[config.mk]
export PLATFORM = ihp-sg13g2
export DESIGN_NAME = noc_dual_rail_rx_mux
export DESIGN_NICKNAME = d
export VERILOG_FILES = /design/src/rtl/noc_dual_rail_rx_mux.sv
export SDC_FILE = /design/constraint.sdc
export NUM_CORES = 1
export LEC_CHECK = 0
export ABC_AREA = 1
export BUFFER_PORTS_ARGS = -buffer_cell sg13g2_buf_4
export CAP_MARGIN = 10
export CORE_ASPECT_RATIO = 0.7
export CORE_MARGIN = 18
export CORE_UTILIZATION = 40
export CTS_BUF_LIST = sg13g2_buf_16
export CTS_CLUSTER_SIZE = 6
export DETAILED_ROUTE_END_ITERATION = 7
export RECOVER_POWER = 25
export SLEW_MARGIN = 30
export SYNTH_ARGS = -nofsm -noshare
export SYNTH_HDL_FRONTEND = slang
export SYNTH_SLANG_ARGS = --single-unit
[constraint.sdc]
create_clock -name clk -period 2.1 [get_ports clk]
set_input_delay 0.21 -clock clk [delete_from_list [all_inputs] [get_ports clk]]
set_output_delay 0.21 -clock clk [all_outputs]
set_load 0.02 [all_outputs]
[src/rtl/noc_dual_rail_rx_mux.sv]
// Multi-channel dual-rail 4-phase NoC receiver: per-rail synchronisers, codeword
// completion detect, round-robin arbitration into one FIFO with a valid/ready output.
module noc_dual_rail_rx_mux #(
  parameter  int NOC_WID     = 16,
  parameter  int NUM_CH      = 4,
  parameter  int DEPTH       = 8,
  parameter  int SYNC_STAGES = 2,
  localparam int CH_W        = (NUM_CH > 1) ? $clog2(NUM_CH) : 1,
  localparam int CNT_W       = $clog2(DEPTH + 1)
) (
  input  logic                         clk,
  input  logic                         rst,
  input  logic [NUM_CH*2*NOC_WID-1:0]  ch_d,
  output logic [NUM_CH-1:0]            ch_ack,
  output logic [NOC_WID-1:0]           out_data,
  output logic [CH_W-1:0]              out_ch,
  output logic                         out_valid,
  input  logic                         out_ready,
  output logic [CNT_W-1:0]             fifo_count,
  output logic [NUM_CH-1:0]            err,
  input  logic [NUM_CH-1:0]            err_clr
);

  localparam int RAIL_W = NUM_CH * 2 * NOC_WID;
  localparam int PTR_W  = (DEPTH > 1) ? $clog2(DEPTH) : 1;

  typedef enum logic {
    IDLE   = 1'b0,
    ACK_HI = 1'b1
  } ch_state_t;

  // ---------------------------------------------------------------------------
  // Rail synchronisers (each rail independent; completion detection tolerates skew)
  // ---------------------------------------------------------------------------
  logic [RAIL_W-1:0] s;

  generate
    if (SYNC_STAGES == 0) begin : g_bypass
      assign s = ch_d;
    end else begin : g_sync
      logic [RAIL_W-1:0] sync_q [SYNC_STAGES];

      // NOTE: every flop in a clocked block is assigned with <=, so all stages
      // sample the pre-edge values and the chain shifts by exactly one per clock.
      always_ff @(posedge clk) begin
        if (rst) begin
          for (int i = 0; i < SYNC_STAGES; i++) sync_q[i] <= '0;
        end else begin
          sync_q[0] <= ch_d;
          for (int i = 1; i < SYNC_STAGES; i++) sync_q[i] <= sync_q[i-1];
        end
      end

      assign s = sync_q[SYNC_STAGES-1];
    end
  endgenerate

  // ---------------------------------------------------------------------------
  // Codeword decode: 01 -> 0, 10 -> 1, 00 -> spacer, 11 -> illegal
  // ---------------------------------------------------------------------------
  logic [NUM_CH-1:0]  complete;
  logic [NUM_CH-1:0]  spacer;
  logic [NUM_CH-1:0]  illegal;
  logic [NOC_WID-1:0] word [NUM_CH];

  // NOTE: each output gets a default at the top of the block, so no path
  // leaves a value unassigned and no latch is inferred.
  always_comb begin
    for (int c = 0; c < NUM_CH; c++) begin
      complete[c] = 1'b1;
      spacer[c]   = 1'b1;
      illegal[c]  = 1'b0;
      word[c]     = '0;
      for (int j = 0; j < NOC_WID; j++) begin
        complete[c] = complete[c] & (s[c*2*NOC_WID + 2*j] ^ s[c*2*NOC_WID + 2*j + 1]);
        spacer[c]   = spacer[c] & ~(s[c*2*NOC_WID + 2*j] | s[c*2*NOC_WID + 2*j + 1]);
        illegal[c]  = illegal[c] | (s[c*2*NOC_WID + 2*j] & s[c*2*NOC_WID + 2*j + 1]);
        word[c][j]  = s[c*2*NOC_WID + 2*j + 1];
      end
    end
  end

  // ---------------------------------------------------------------------------
  // Per-channel handshake state, requests and round-robin arbitration
  // ---------------------------------------------------------------------------
  ch_state_t         state [NUM_CH];
  logic [NUM_CH-1:0] req;
  logic [NUM_CH-1:0] err_set;
  logic [CH_W-1:0]   rr_ptr;
  logic [CH_W-1:0]   grant_idx;
  logic              grant_valid;

  always_comb begin
    for (int c = 0; c < NUM_CH; c++) begin
      req[c]     = (state[c] == IDLE) & complete[c] & ~illegal[c];
      err_set[c] = (state[c] == IDLE) & illegal[c];
    end
  end

  // Full FIFO blocks the grant even when a pop happens in the same cycle.
  always_comb begin
    grant_valid = 1'b0;
    grant_idx   = '0;
    if (fifo_count < CNT_W'(DEPTH)) begin
      for (int k = 0; k < NUM_CH; k++) begin
        if (!grant_valid && req[(int'(rr_ptr) + k) % NUM_CH]) begin
          grant_valid = 1'b1;
          grant_idx   = CH_W'((int'(rr_ptr) + k) % NUM_CH);
        end
      end
    end
  end

  always_ff @(posedge clk) begin
    if (rst) begin
      for (int c = 0; c < NUM_CH; c++) state[c] <= IDLE;
      ch_ack <= '0;
      err    <= '0;
      rr_ptr <= '0;
    end else begin
      for (int c = 0; c < NUM_CH; c++) begin
        case (state[c])
          IDLE: begin
            if (grant_valid && (grant_idx == CH_W'(c))) begin
              state[c]  <= ACK_HI;
              ch_ack[c] <= 1'b1;
            end
          end
          ACK_HI: begin
            if (spacer[c]) begin
              state[c]  <= IDLE;
              ch_ack[c] <= 1'b0;
            end
          end
        endcase
      end
      err <= (err & ~err_clr) | err_set;
      if (grant_valid) begin
        rr_ptr <= (grant_idx == CH_W'(NUM_CH - 1)) ? '0 : grant_idx + 1'b1;
      end
    end
  end

  // ---------------------------------------------------------------------------
  // Circular FIFO with head presented combinationally from storage
  // ---------------------------------------------------------------------------
  logic [NOC_WID-1:0] mem_data [DEPTH];
  logic [CH_W-1:0]    mem_ch   [DEPTH];
  logic [PTR_W-1:0]   wr_ptr;
  logic [PTR_W-1:0]   rd_ptr;
  logic [NOC_WID-1:0] last_data;
  logic [CH_W-1:0]    last_ch;
  logic               push;
  logic               pop;

  assign push      = grant_valid;
  assign out_valid = (fifo_count != '0);
  assign pop       = out_valid & out_ready;

  // NOTE: storage has no reset; entries are only read while counted as valid,
  // and reset clears the pointers and count, which discards the contents.
  always_ff @(posedge clk) begin
    if (push) begin
      mem_data[wr_ptr] <= word[grant_idx];
      mem_ch[wr_ptr]   <= grant_idx;
    end
  end

  always_ff @(posedge clk) begin
    if (rst) begin
      wr_ptr     <= '0;
      rd_ptr     <= '0;
      fifo_count <= '0;
      last_data  <= '0;
      last_ch    <= '0;
    end else begin
      if (push) wr_ptr <= wr_ptr + 1'b1;
      if (pop)  rd_ptr <= rd_ptr + 1'b1;
      case ({push, pop})
        2'b10:   fifo_count <= fifo_count + 1'b1;
        2'b01:   fifo_count <= fifo_count - 1'b1;
        default: fifo_count <= fifo_count;
      endcase
      // Remember the head so the outputs hold their last value once empty.
      if (out_valid) begin
        last_data <= mem_data[rd_ptr];
        last_ch   <= mem_ch[rd_ptr];
      end
    end
  end

  assign out_data = out_valid ? mem_data[rd_ptr] : last_data;
  assign out_ch   = out_valid ? mem_ch[rd_ptr]   : last_ch;

endmodule
# ---- After elaboration in Yosys (flattened, before gate mapping)
# Memories as Yosys holds them, arrays and structs flattened. A register that Yosys moved wholly into a read port is not among the register bits.
# Cells that the tools add are included.
dict set report op_classes {
  n_lt_le_gt_ge 6
  n_eq_ne 13
  n_addsub 8
  mux 94
  bitwise_logic 474
  reduce_logical 20
}
# cell n
set ops {}
lappend ops {{128-bit 2-to-1 mux} 2}
lappend ops {{1-bit bitwise AND} 197}
lappend ops {{1-bit OR} 134}
lappend ops {{1-bit NOT} 72}
lappend ops {{1-bit 2-to-1 mux} 68}
lappend ops {{1-bit XOR} 64}
lappend ops {{16-bit 2-to-1 mux} 3}
lappend ops {{16-bit binary-select mux with 2-bit select} 1}
lappend ops {{2-bit 2-to-1 mux} 7}
lappend ops {{3-bit by 4-bit less-than comparator with 1-bit output (second input constant)} 3}
lappend ops {{3-bit 2-to-1 mux} 4}
lappend ops {{1-bit binary-select mux with 2-bit select} 4}
lappend ops {{2-bit by 1-bit != test with 1-bit output (second input constant)} 4}
lappend ops {{2-bit != test (second input constant)} 4}
lappend ops {{1-bit one-hot mux with 2 select lines} 4}
lappend ops {{4-bit one-hot mux with 2 select lines} 1}
lappend ops {{2-bit AND reduction} 4}
lappend ops {{1-bit logical AND} 7}
lappend ops {{3-bit by 1-bit adder with 3-bit output (second input constant)} 2}
lappend ops {{2-bit == test (second input constant)} 3}
lappend ops {{2-bit OR reduction} 3}
lappend ops {{2-bit by 1-bit adder with 2-bit output (second input constant)} 2}
lappend ops {{2-bit adder (second input constant)} 2}
lappend ops {{4-bit by 1-bit adder with 4-bit output (second input constant)} 1}
lappend ops {{14 further kinds} 19}
dict set report word_totals {
  mem_count 4
  ram_bits 404
  elab_cells 630
  reg_bits 38
  output_inout_bits 31
}
# memory depth word_bits rd rd_ports_with_merged_regs wr line_no
set mem_list {}
lappend mem_list {g_sync.sync_q 2 128 2 0 2 41} ;# logic [RAIL_W-1:0] sync_q [SYNC_STAGES];
lappend mem_list {mem_data 8 16 1 1 1 147} ;# logic [NOC_WID-1:0] mem_data [DEPTH];
lappend mem_list {mem_ch 8 2 1 1 1 148} ;# logic [CH_W-1:0] mem_ch [DEPTH];
lappend mem_list {state 4 1 4 0 4 86} ;# ch_state_t state [NUM_CH];

# ---- Depth between registers and ports, before layout
# Gate-level depths: netlist of run 1.
dict set report depth {
  ltp_word 42
  ltp_mapped 25
}

# ---- Worst setup path before layout of run 1
# No wires, ideal clock.
dict set report synth_timing {
  path_type {flip-flop to flip-flop}
  start {memory g_sync.sync_q[0][167] in the netlist's numbering}
  end {memory mem_data[3][2]}
  arrival_ns 1.605
  stages_incl_launch_ff 24
  setup_slack_ns 0.376
  required_time_ns 1.980
  setup_time_ns 0.120
  cell_sequence {dfrbpq_1 -> buf_8 -> nor2_2 -> nor2_2 -> nand2_1 -> nor2_2 -> nand2_2 -> nor2b_2 -> nand3_1 -> a21oi_2 -> nor2_1 -> nand2_2 -> nand3_1 -> buf_4 -> nand2_2 -> buf_8 -> nor2_2 -> buf_8 -> buf_16 -> nand2_2 -> nand2_2 -> buf_8 -> nor3_2 -> nor2_2}
}
# element line_no
set synth_rtl {}
lappend synth_rtl {{start: declaration} 41}
lappend synth_rtl {{end: declaration} 147}

==> results of run 1 <==
==> cell usage after synthesis, drive strengths merged <==
cell / count
and4: 1
nand3: 129
dfrbpq: 445
a21oi: 132
buf: 162
and3: 1
or2: 10
a221oi: 2
nand3b: 3
nor2b: 377
xor2: 1
xnor2: 3
nand2b: 13
nand4: 18
a22oi: 1
nor3: 149
nand2: 330
nor2: 192
inv: 140
tiehi: 1
nor4: 10
and2: 1
mux2: 2
o21ai: 97
==> kinds of logic (layout without fill, tap and decap cells) <==
family / Yosys count / in the layout
AOI/OAI and AO/OA: 232 / 232
xor gates and xnor gates: 4 / 4
buffers and inverters: 302 / 815
DFF: 445 / 445
muxes: 2 / 2
other: 1 / 445
and+or+nand+nor: 1234 / 1234
==> cell usage in the layout, fill, tap and decap left out, drive strengths merged <==
master and n:
a21oi 132, a221oi 2, a22oi 1, and2 1, and3 1, and4 1
buf 561, dfrbpq 445, dlygate4sd2 1, dlygate4sd3 111, inv 142, mux2 2
nand2 330, nand2b 13, nand3 129, nand3b 3, nand4 18, nor2 192
nor2b 377, nor3 149, nor4 10, o21ai 97, or2 10, tiehi 445
xnor2 3, xor2 1
==> state kept, by name (all words and copies together) (netlist names), named ones only <==
register	cells
ch_ack	4
err	4
fifo_count	4
g_sync.sync_q	256
last_ch	2
last_data	16
mem_ch	16
mem_data	128
rd_ptr	3
rr_ptr	2
state	4
wr_ptr	3
==> worst reg2reg max path: stages (launching register included) <==
cell,delay [ns]
dfrbpq_2,0.19
or2_1,0.13
nand3_1,0.12
nor3_2,0.14
buf_8,0.11
nand3_1,0.14
nand3_1,0.09
nand2_2,0.10
nand2_2,0.05
nand3_1,0.13
nand2_2,0.11
nor2_2,0.06
buf_8,0.09
buf_16,0.08
buf_1,0.07
nand2_2,0.05
nand2_2,0.06
buf_8,0.10
nor3_2,0.10
nor2_2,0.04
==> metal layers <==
| layer | wire (µm) | track usage [%] |
|---|---|---|
| Metal3 | 38500 | 15.3 |
| Metal4 | 1680 | 0.0919 |
| Metal2 | 41900 | 19.9 |
| Metal5 | 19 | 0 |
==> timing repair <==
item,4_1_cts,5_1_grt
hold buffers,111,0
resized for setup,17,73
setup endpoints to repair,90,154
setup buffers,5,17
pin swaps,11,59
hold endpoints to repair,111,0
gates cloned,0,0
==> final timing paths <==
check	depth (start not counted)	from	to	slack (ns)
setup / recovery	19	g_sync.sync_q[0][245]	mem_data[3][5]	0.01
hold / removal	2	ch_d[13]	g_sync.sync_q[0][13]	0.04
setup reg to reg	19	g_sync.sync_q[0][245]	mem_data[3][5]	0.01
hold reg to reg	1	g_sync.sync_q[0][72]	g_sync.sync_q[0][200]	0.25
==> final cells by class <==
| cell class | count | area, µm² |
|---|---|---|
| Clock inverter | 2 | 16.3 |
| Sequential cell | 445 | 21800 |
| Fill cell | 5164 | 44800 |
| Tie cell | 445 | 3230 |
| Inverter | 140 | 804 |
| Timing Repair Buffer | 576 | 7800 |
| Multi-Input combinational cell | 1472 | 14600 |
| Clock buffer | 97 | 4400 |
==> through the flow <==
step                setup TNS (ns)  utilization (%)  total power, mW  hold slack, ns
floorplan                        0                -             14.2           0.246
global placement             -1.32             47.1             15.3           0.251
detailed placement           -1.75             47.1             15.3           0.249
CTS                              0             53.6             25.1        0.000192
global route                -10.20             54.0             26.1         0.00237
finish                           0             54.0             25.3          0.0448
==> power by group through the flow <==
stage,combinational (mW),clock [mW],sequential [mW]
2_1_floorplan,2.15,0,12.1
3_3_place_gp,3.14,0,12.2
3_5_place_dp,3.18,0,12.2
4_1_cts,3.37,9.67,12.1
5_1_grt,3.96,10.0,12.1
6_report,3.64,9.57,12.1
==> out/qor.yml, run 1 <==
global_routing:
  grt_pass1_wl_um: 125000
  grtUsageTotal_pct: 8.72
  antenna_found_initial: 0
  first_global_vias: 17500
  grt_max_degree: 17
  gr-total-overflow: 0
synthesis:
  synth_comb_area_leader: "simple AND/OR/NAND/NOR gates"
  yosys.area.top_type: "dfrbpq_1"
  syn-instance-count: 2220
  syn_area_um2: 39200
  yosys.cell_types.count: 36
  synthSimpleGateAreaFrac_pct: 31.3
  ys_ff_latch: 445
  synth_compound_area_share_pct: 5.42
  synth_xor_area_share_pct: 0.148
  synth_area_per_cell_um2: 17.7
  ys_warn_count: 1
  synth.area.mux_share_pct: 0.0925
  yosysSeqAreaShare_pct: 55.6
  synth_area_leaders: "dfrbpq_1, nor2b_1, nor3_2"
  synth_top_area_share_pct: 55.6
timing:
  setup_ws_ns: 0.0143
  fin_crit_sh_pct: 99.3
  rsz0062_at_grt: "true"
  relSlewSlack_pct: 86.5
  drv_fanout: 1
  hold_viol: 0
  fin_crit_ns: 2.09
  setup_violations: 0
  fmax_ghz: 0.479
  finClkSkew_ns: 0.0130
  drv_slew: 0
  worstMarginPinSlew_ns: 0.339
setup_path:
  worstSetupEndpointType: "register"
  critPathMaxFanout: 8
  start_kind: "register"
  path_buf_inv: 5
  critical_path_arrival_ns: 2.29
  slowest_delay_ns: 0.19
  cpMostUsedCell: "nand2_2"
  path_cells: "or2_1, nand3_1, nor3_2, buf_8, nand3_1, nand3_1, nand2_2, nand2_2, nand3_1, nand2_2, nor2_2, buf_8, buf_16, buf_1, nand2_2, nand2_2, buf_8, nor3_2, nor2_2"
  critPathKind: "reg2reg"
  path_delay_family: "simple AND/OR/NAND/NOR gates"
  crit_slowest_cell: "dfrbpq_2"
  critPathRequiredTime_ns: 2.30
clocking:
  numCtsBuffers: 92
  cts_tree: "built"
  clk_path_buf_depth: 3
  cts_root_buf: "buf_16"
  clk_latency_ns: 0.33
  clock_sinks: 445
  htree_levels: 4
  path_clk_slew_ns: 0.02
flow_run:
  maxCapViolCount: 0
outcome:
  status: "finished with violations"
  failed_checks: "max-fanout violations"
cells_and_area:
  syn2layout_area_growth_pct: 34.3
  nNetsFinal: 3307
  drive_gt1_share_pct: 27.1
  fin_area_um2: 52700
  num_antenna_cells: 0
  layout.cells.non_filler: 3177
power:
  switchingPower_mw: 5.05
  leakagePower_nw: 3230
  swShare_pct: 20.0
  combPwrFrac_pct: 14.4
  seq_power_share_pct: 47.8
  pwr_density_cell_nw_per_um2: 480
  peakVddDrop_mv: 7.23
  p_int_mw: 20.2
  clock_power_share_pct: 37.8
placed_design:
  placed_area_um2: 45900
  post-place-ws_ns: -0.104
  dp_hpwl_um: 63600
  place_congestion: 0.520
  portBuffers: 165
  place_inst: 2947
drt:
  drt_iter0_markers: 855
  drc: 0
  dr.pass1.iters: 4
  num_vias: 16400
  vias_per_cell: 5.16
  detail-route-antenna-nets: 0
  wl_per_cell_um: 25.8
  drt-total-wl_um: 82100
die:
  tap_cells: 0
  fp.dieH_um: 298
  fp.dieW_um: 410
  die_area_um2: 122000
  core_um2: 97500
  initial_core_util_pct: 40.2
  rows: 69
  io_pins: 166
hold_path:
  hold_path_class: "in2reg"
Note: power is estimated with default switching activity, not from simulation.
==> run 2: changes to the inputs <==
Settings changed: CORE_UTILIZATION 40 to 35.
==> out/qor.yml, run 2 (synthesized netlist as in run 1, its figures left out) <==
outcome:
  status: "finished with violations"
  failed_checks: "max-fanout violations, negative setup slack"
global_routing:
  first_global_vias: 17000
  grt_max_degree: 17
  gr-total-overflow: 0
  antenna_found_initial: 0
  grtUsageTotal_pct: 7.35
  grt_pass1_wl_um: 118000
timing:
  setup_violations: 57
  finClkSkew_ns: 0.0122
  fin_crit_sh_pct: 101
  setup_ws_ns: -0.0233
  fin_crit_ns: 2.12
  hold_ws_ns: 0.0446
  fmax_ghz: 0.471
  hold_viol: 0
  worstMarginPinSlew_ns: 0.415
  drv_fanout: 1
  setup-tns-final_ns: -0.634
  relSlewSlack_pct: 83.5
  rsz0062_at_grt: "true"
  drv_slew: 0
setup_path:
  worstSetupEndpointType: "register"
  critPathKind: "reg2reg"
  critPathMaxFanout: 8
  critical_path_arrival_ns: 2.32
  reg2reg_depth: 20
  start_kind: "register"
  critPathRequiredTime_ns: 2.30
cells_and_area:
  largest_register: "g_sync.sync_q"
  reg.largest.list: "g_sync.sync_q: 256 flops, mem_data: 128 flops"
  largest_reg_flops: 256
  drive_gt1_share_pct: 26.9
  layout.cells.non_filler: 3121
  regArea_um2: 21800
  fillCellCount: 6346
  nNetsFinal: 3251
  layout_common_cells: "tiehi, dfrbpq_1, nor2b_1, nand2_1, buf_4"
  multi_input_area_um2: 14600
  final_common_cell: "tiehi"
  num_antenna_cells: 0
  syn2layout_area_growth_pct: 31.6
clocking:
  cts_root_buf: "buf_16"
  clk_latency_ns: 0.32
  clk_path_buf_depth: 3
  htree_levels: 4
  cts_tree: "built"
  path_clk_slew_ns: 0.02
  clock_sinks: 445
  numCtsBuffers: 92
drt:
  dr.pass1.iters: 5
  drc: 0
  metal4_wirelength_um: 1190
  drt-total-wl_um: 77800
  wl_per_cell_um: 24.9
  highest_layer: "Metal5"
  vias_per_cell: 5.04
  detail-route-antenna-nets: 0
  num_vias: 15700
  wl_metal3_um: 38100
  drt_iter0_markers: 645
  metal2_length_um: 38500
placed_design:
  dp_hpwl_um: 60200
  portBuffers: 165
  place_congestion: 0.498
  place_inst: 2923
die:
  rows: 73
  fp.dieH_um: 316
  io_pins: 166
  initial_core_util_pct: 35.6
  die_area_um2: 138000
  core_um2: 110000
  fp.dieW_um: 436
  tap_cells: 0
flow_run:
  maxCapViolCount: 0
power:
  pwr_density_cell_nw_per_um2: 487
  peakVddDrop_mv: 51.0
  leakagePower_nw: 4040
hold_path:
  hold_path_class: "in2reg"
  hold_depth: 2
## run 2: power by group
group / total, mW / switching (mW) / internal, mW
combinational: 3.45 / 1.95 / 1.50
sequential: 12.1 / 0.171 / 11.9
clock: 9.59 / 2.89 / 6.70
## run 2: path summary, 6_finish.rpt
check                                            from                    end  slack (ns)
worst min-delay path                          ch_d[8]    g_sync.sync_q[0][8]        0.04
worst min register to register   g_sync.sync_q[0][48]  g_sync.sync_q[0][176]        0.25
worst max-delay path            g_sync.sync_q[0][225]        mem_data[3][13]       -0.02
worst max register to register  g_sync.sync_q[0][225]        mem_data[3][13]       -0.02
## run 2: worst max-delay path: stages, from the launching register on
cell and delay (ns):
dfrbpq_1 0.22, nor2_2 0.08, nand2b_1 0.09, nor2_1 0.06
nand2_1 0.06, nor2_1 0.08, nand3_1 0.19, nand2_1 0.09
nand2_2 0.08, o21ai_1 0.10, nand2_1 0.11, nand3_1 0.08
buf_2 0.10, nand2_2 0.08, buf_8 0.12, buf_8 0.08
nand3_1 0.04, nand2_1 0.09, buf_8 0.11, nor3_2 0.10
nor2_2 0.04
## run 2: through the flow
| step | cell area (µm²) | util [%] | power [mW] | worst slack [ns] |
|---|---|---|---|---|
| 2_1_floorplan | 42500 | - | 14.2 | 0.376 |
| 3_3_place_gp | 45400 | 41.2 | 15.2 | -0.0897 |
| 3_5_place_dp | 45400 | 41.2 | 15.2 | -0.0723 |
| 4_1_cts | 51100 | 46.3 | 25.1 | 0.00279 |
| 5_1_grt | 51600 | 46.8 | 25.9 | -0.165 |
| 6_report | 51600 | 46.8 | 25.1 | -0.0233 |
## run 2: routing by layer
metal,vias to the layer above,track usage (%)
Metal4,8,0.0399
Metal1,8800,-
Metal3,185,13.4
Metal2,6746,16.2
Metal5,-,0
## run 2: area by class of cell
| cell class | instances | share of cell area, % |
|---|---|---|
| clock buffer | 97 | 8.52 |
| clock inverter | 2 | 0.0316 |
| inverter | 140 | 1.55 |
| multi-input combinational | 1472 | 28.4 |
| sequential | 445 | 42.3 |
| tie | 445 | 6.26 |
| timing repair buffer | 520 | 13.0 |
## run 2: repair_timing
item | 4_1_cts | 5_1_grt
endpoints found under the hold margin | 62 | 4
hold buffers | 62 | 4
setup buffers | 12 | 26
setup endpoints to repair | 135 | 154
resized for setup | 20 | 65
cloned | 0 | 0
pin swaps | 12 | 63
==> run 3: changes to the inputs <==
Settings changed: REMOVE_ABC_BUFFERS from default to 1.
==> out/qor.yml, run 3 (synthesized netlist as in run 1, its figures left out) <==
global_routing:
  grt_pass1_wl_um: 120000
  gr-total-overflow: 0
  grtUsageTotal_pct: 7.56
  first_global_vias: 17400
  grt_max_degree: 17
  antenna_found_initial: 0
timing:
  hold_viol: 0
  rsz0062_at_grt: "true"
  finClkSkew_ns: 0.0337
  fmax_ghz: 0.457
  drv_fanout: 1
  fin_crit_ns: 2.19
  relSlewSlack_pct: 85.7
  setup_violations: 102
  drv_slew: 0
  fin_crit_sh_pct: 104
  setup_ws_ns: -0.0860
  worstMarginPinSlew_ns: 0.359
placed_design:
  place_congestion: 0.498
  portBuffers: 165
  placed_area_um2: 45700
  post-place-ws_ns: -0.167
  dp_hpwl_um: 61200
setup_path:
  path_cells: "buf_1, nand2_1, nand2_1, nor2_2, nand2_2, nor2_2, nand3_1, buf_4, nand2_2, nand2_2, buf_1, buf_1, buf_1, buf_1, buf_1, buf_1, buf_1, buf_1, buf_1, nand3_1, and2_1, inv_2, a221oi_1, nor2_1"
  worstSetupEndpointType: "register"
  start_kind: "register"
  critical_path_arrival_ns: 2.39
  critPathKind: "reg2reg"
  crit_slowest_cell: "a221oi_1"
  critPathRequiredTime_ns: 2.30
  path_buf_inv: 12
  path_delay_family: "buffers and inverters"
  critPathMaxFanout: 4
  slowest_delay_ns: 0.20
  cpMostUsedCell: "buf_1"
outcome:
  status: "finished with violations"
  failed_checks: "max-fanout violations, negative setup slack"
cells_and_area:
  nNetsFinal: 3388
  layout_common_cells: "tiehi, dfrbpq_1, nor2b_1, buf_1, nand2_1"
  drive_gt1_share_pct: 26.8
  largest_register: "g_sync.sync_q"
  fillCellCount: 6234
  fin_area_um2: 53400
  reg.largest.list: "g_sync.sync_q: 256 flops, mem_data: 128 flops"
  syn2layout_area_growth_pct: 36.0
  final_common_cell: "tiehi"
  num_antenna_cells: 0
  largest_reg_flops: 256
die:
  core_um2: 110000
  rows: 73
  fp.dieH_um: 316
  tap_cells: 0
  die_area_um2: 138000
  fp.dieW_um: 436
  initial_core_util_pct: 35.6
  io_pins: 166
drt:
  detail-route-antenna-nets: 0
  drt-total-wl_um: 81100
  num_vias: 16400
  wl_metal3_um: 40000
  wl_per_cell_um: 24.9
  dr.pass1.iters: 4
  vias_per_cell: 5.03
  metal4_wirelength_um: 1300
  metal2_length_um: 39800
  drt_iter0_markers: 548
  drc: 0
clocking:
  clk_latency_ns: 0.34
  numCtsBuffers: 92
  clk_path_buf_depth: 3
  cts_root_buf: "buf_16"
  htree_levels: 4
  path_clk_slew_ns: 0.02
  cts_tree: "built"
  clock_sinks: 445
power:
  pwr_density_cell_nw_per_um2: 476
  peakVddDrop_mv: 22.4
  leakagePower_nw: 3970
hold_path:
  hold_path_class: "in2reg"
flow_run:
  maxCapViolCount: 0
==> run 3: final cells by class <==
class,instances,area [µm²],share of cell area (%)
clock buffer,97,4400,8.24
clock inverter,2,16.3,0.0306
inverter,140,806,1.51
multi-input combinational,1472,14700,27.6
sequential,445,21800,40.9
tie,445,3230,6.05
timing repair buffer,657,8350,15.7
==> run 3: worst reg2reg max path, delay by kind of cell (launching register included) <==
| family | cells | stage delay (ns) |
|---|---|---|
| simple gates | 11 | 0.83 |
| buf+inv | 12 | 0.84 |
| flops | 1 | 0.18 |
| compound gates | 1 | 0.20 |
==> run 3: final timing paths <==
kind,cells after the start,slack (ns),from,to
setup / recovery,24,-0.09,g_sync.sync_q[0][253],rr_ptr[1]
hold / removal,2,0.08,ch_d[101],g_sync.sync_q[0][101]
setup reg to reg,24,-0.09,g_sync.sync_q[0][253],rr_ptr[1]
hold reg to reg,1,0.25,g_sync.sync_q[0][105],g_sync.sync_q[0][233]
==> run 3: what timing repair did <==
item / CTS / global route
resized for setup: 64 / 73
endpoints found under the setup margin: 130 / 161
setup buffers: 39 / 35
hold endpoints to repair: 96 / 34
pin swaps: 95 / 49
hold buffers: 98 / 34
==> run 3: where the power goes <==
| part | switching (mW) | internal (mW) | total, mW |
|---|---|---|---|
| clock network | 2.91 | 6.70 | 9.61 |
| registers | 0.151 | 11.9 | 12.1 |
| logic | 2.06 | 1.69 | 3.75 |
==> run 3: metal layers <==
layer | vias to the layer above | global-route usage, % | part of all wire [%]
Metal4 | 0 | 0.0799 | 1.6
Metal2 | 7151 | 16.4 | 49
Metal3 | 169 | 13.9 | 49
Metal1 | 9067 | - | -
Metal5 | - | 0 | 0
==> run 3: metrics by stage <==
stage                     setup TNS, ns  util (%)  hold WS, ns  power [mW]  cells
after floorplan                  -51.89         -        0.243        13.6   2502
after global placement           -13.53      41.4        0.248        15.3   2961
after detailed placement          -9.72      41.4        0.248        15.3   2961
after CTS                         -1.13      47.4     0.000765        25.3   3195
after global routing             -34.42      48.4      0.00887        26.2   3258
final                             -3.27      48.4       0.0806        25.4   3258
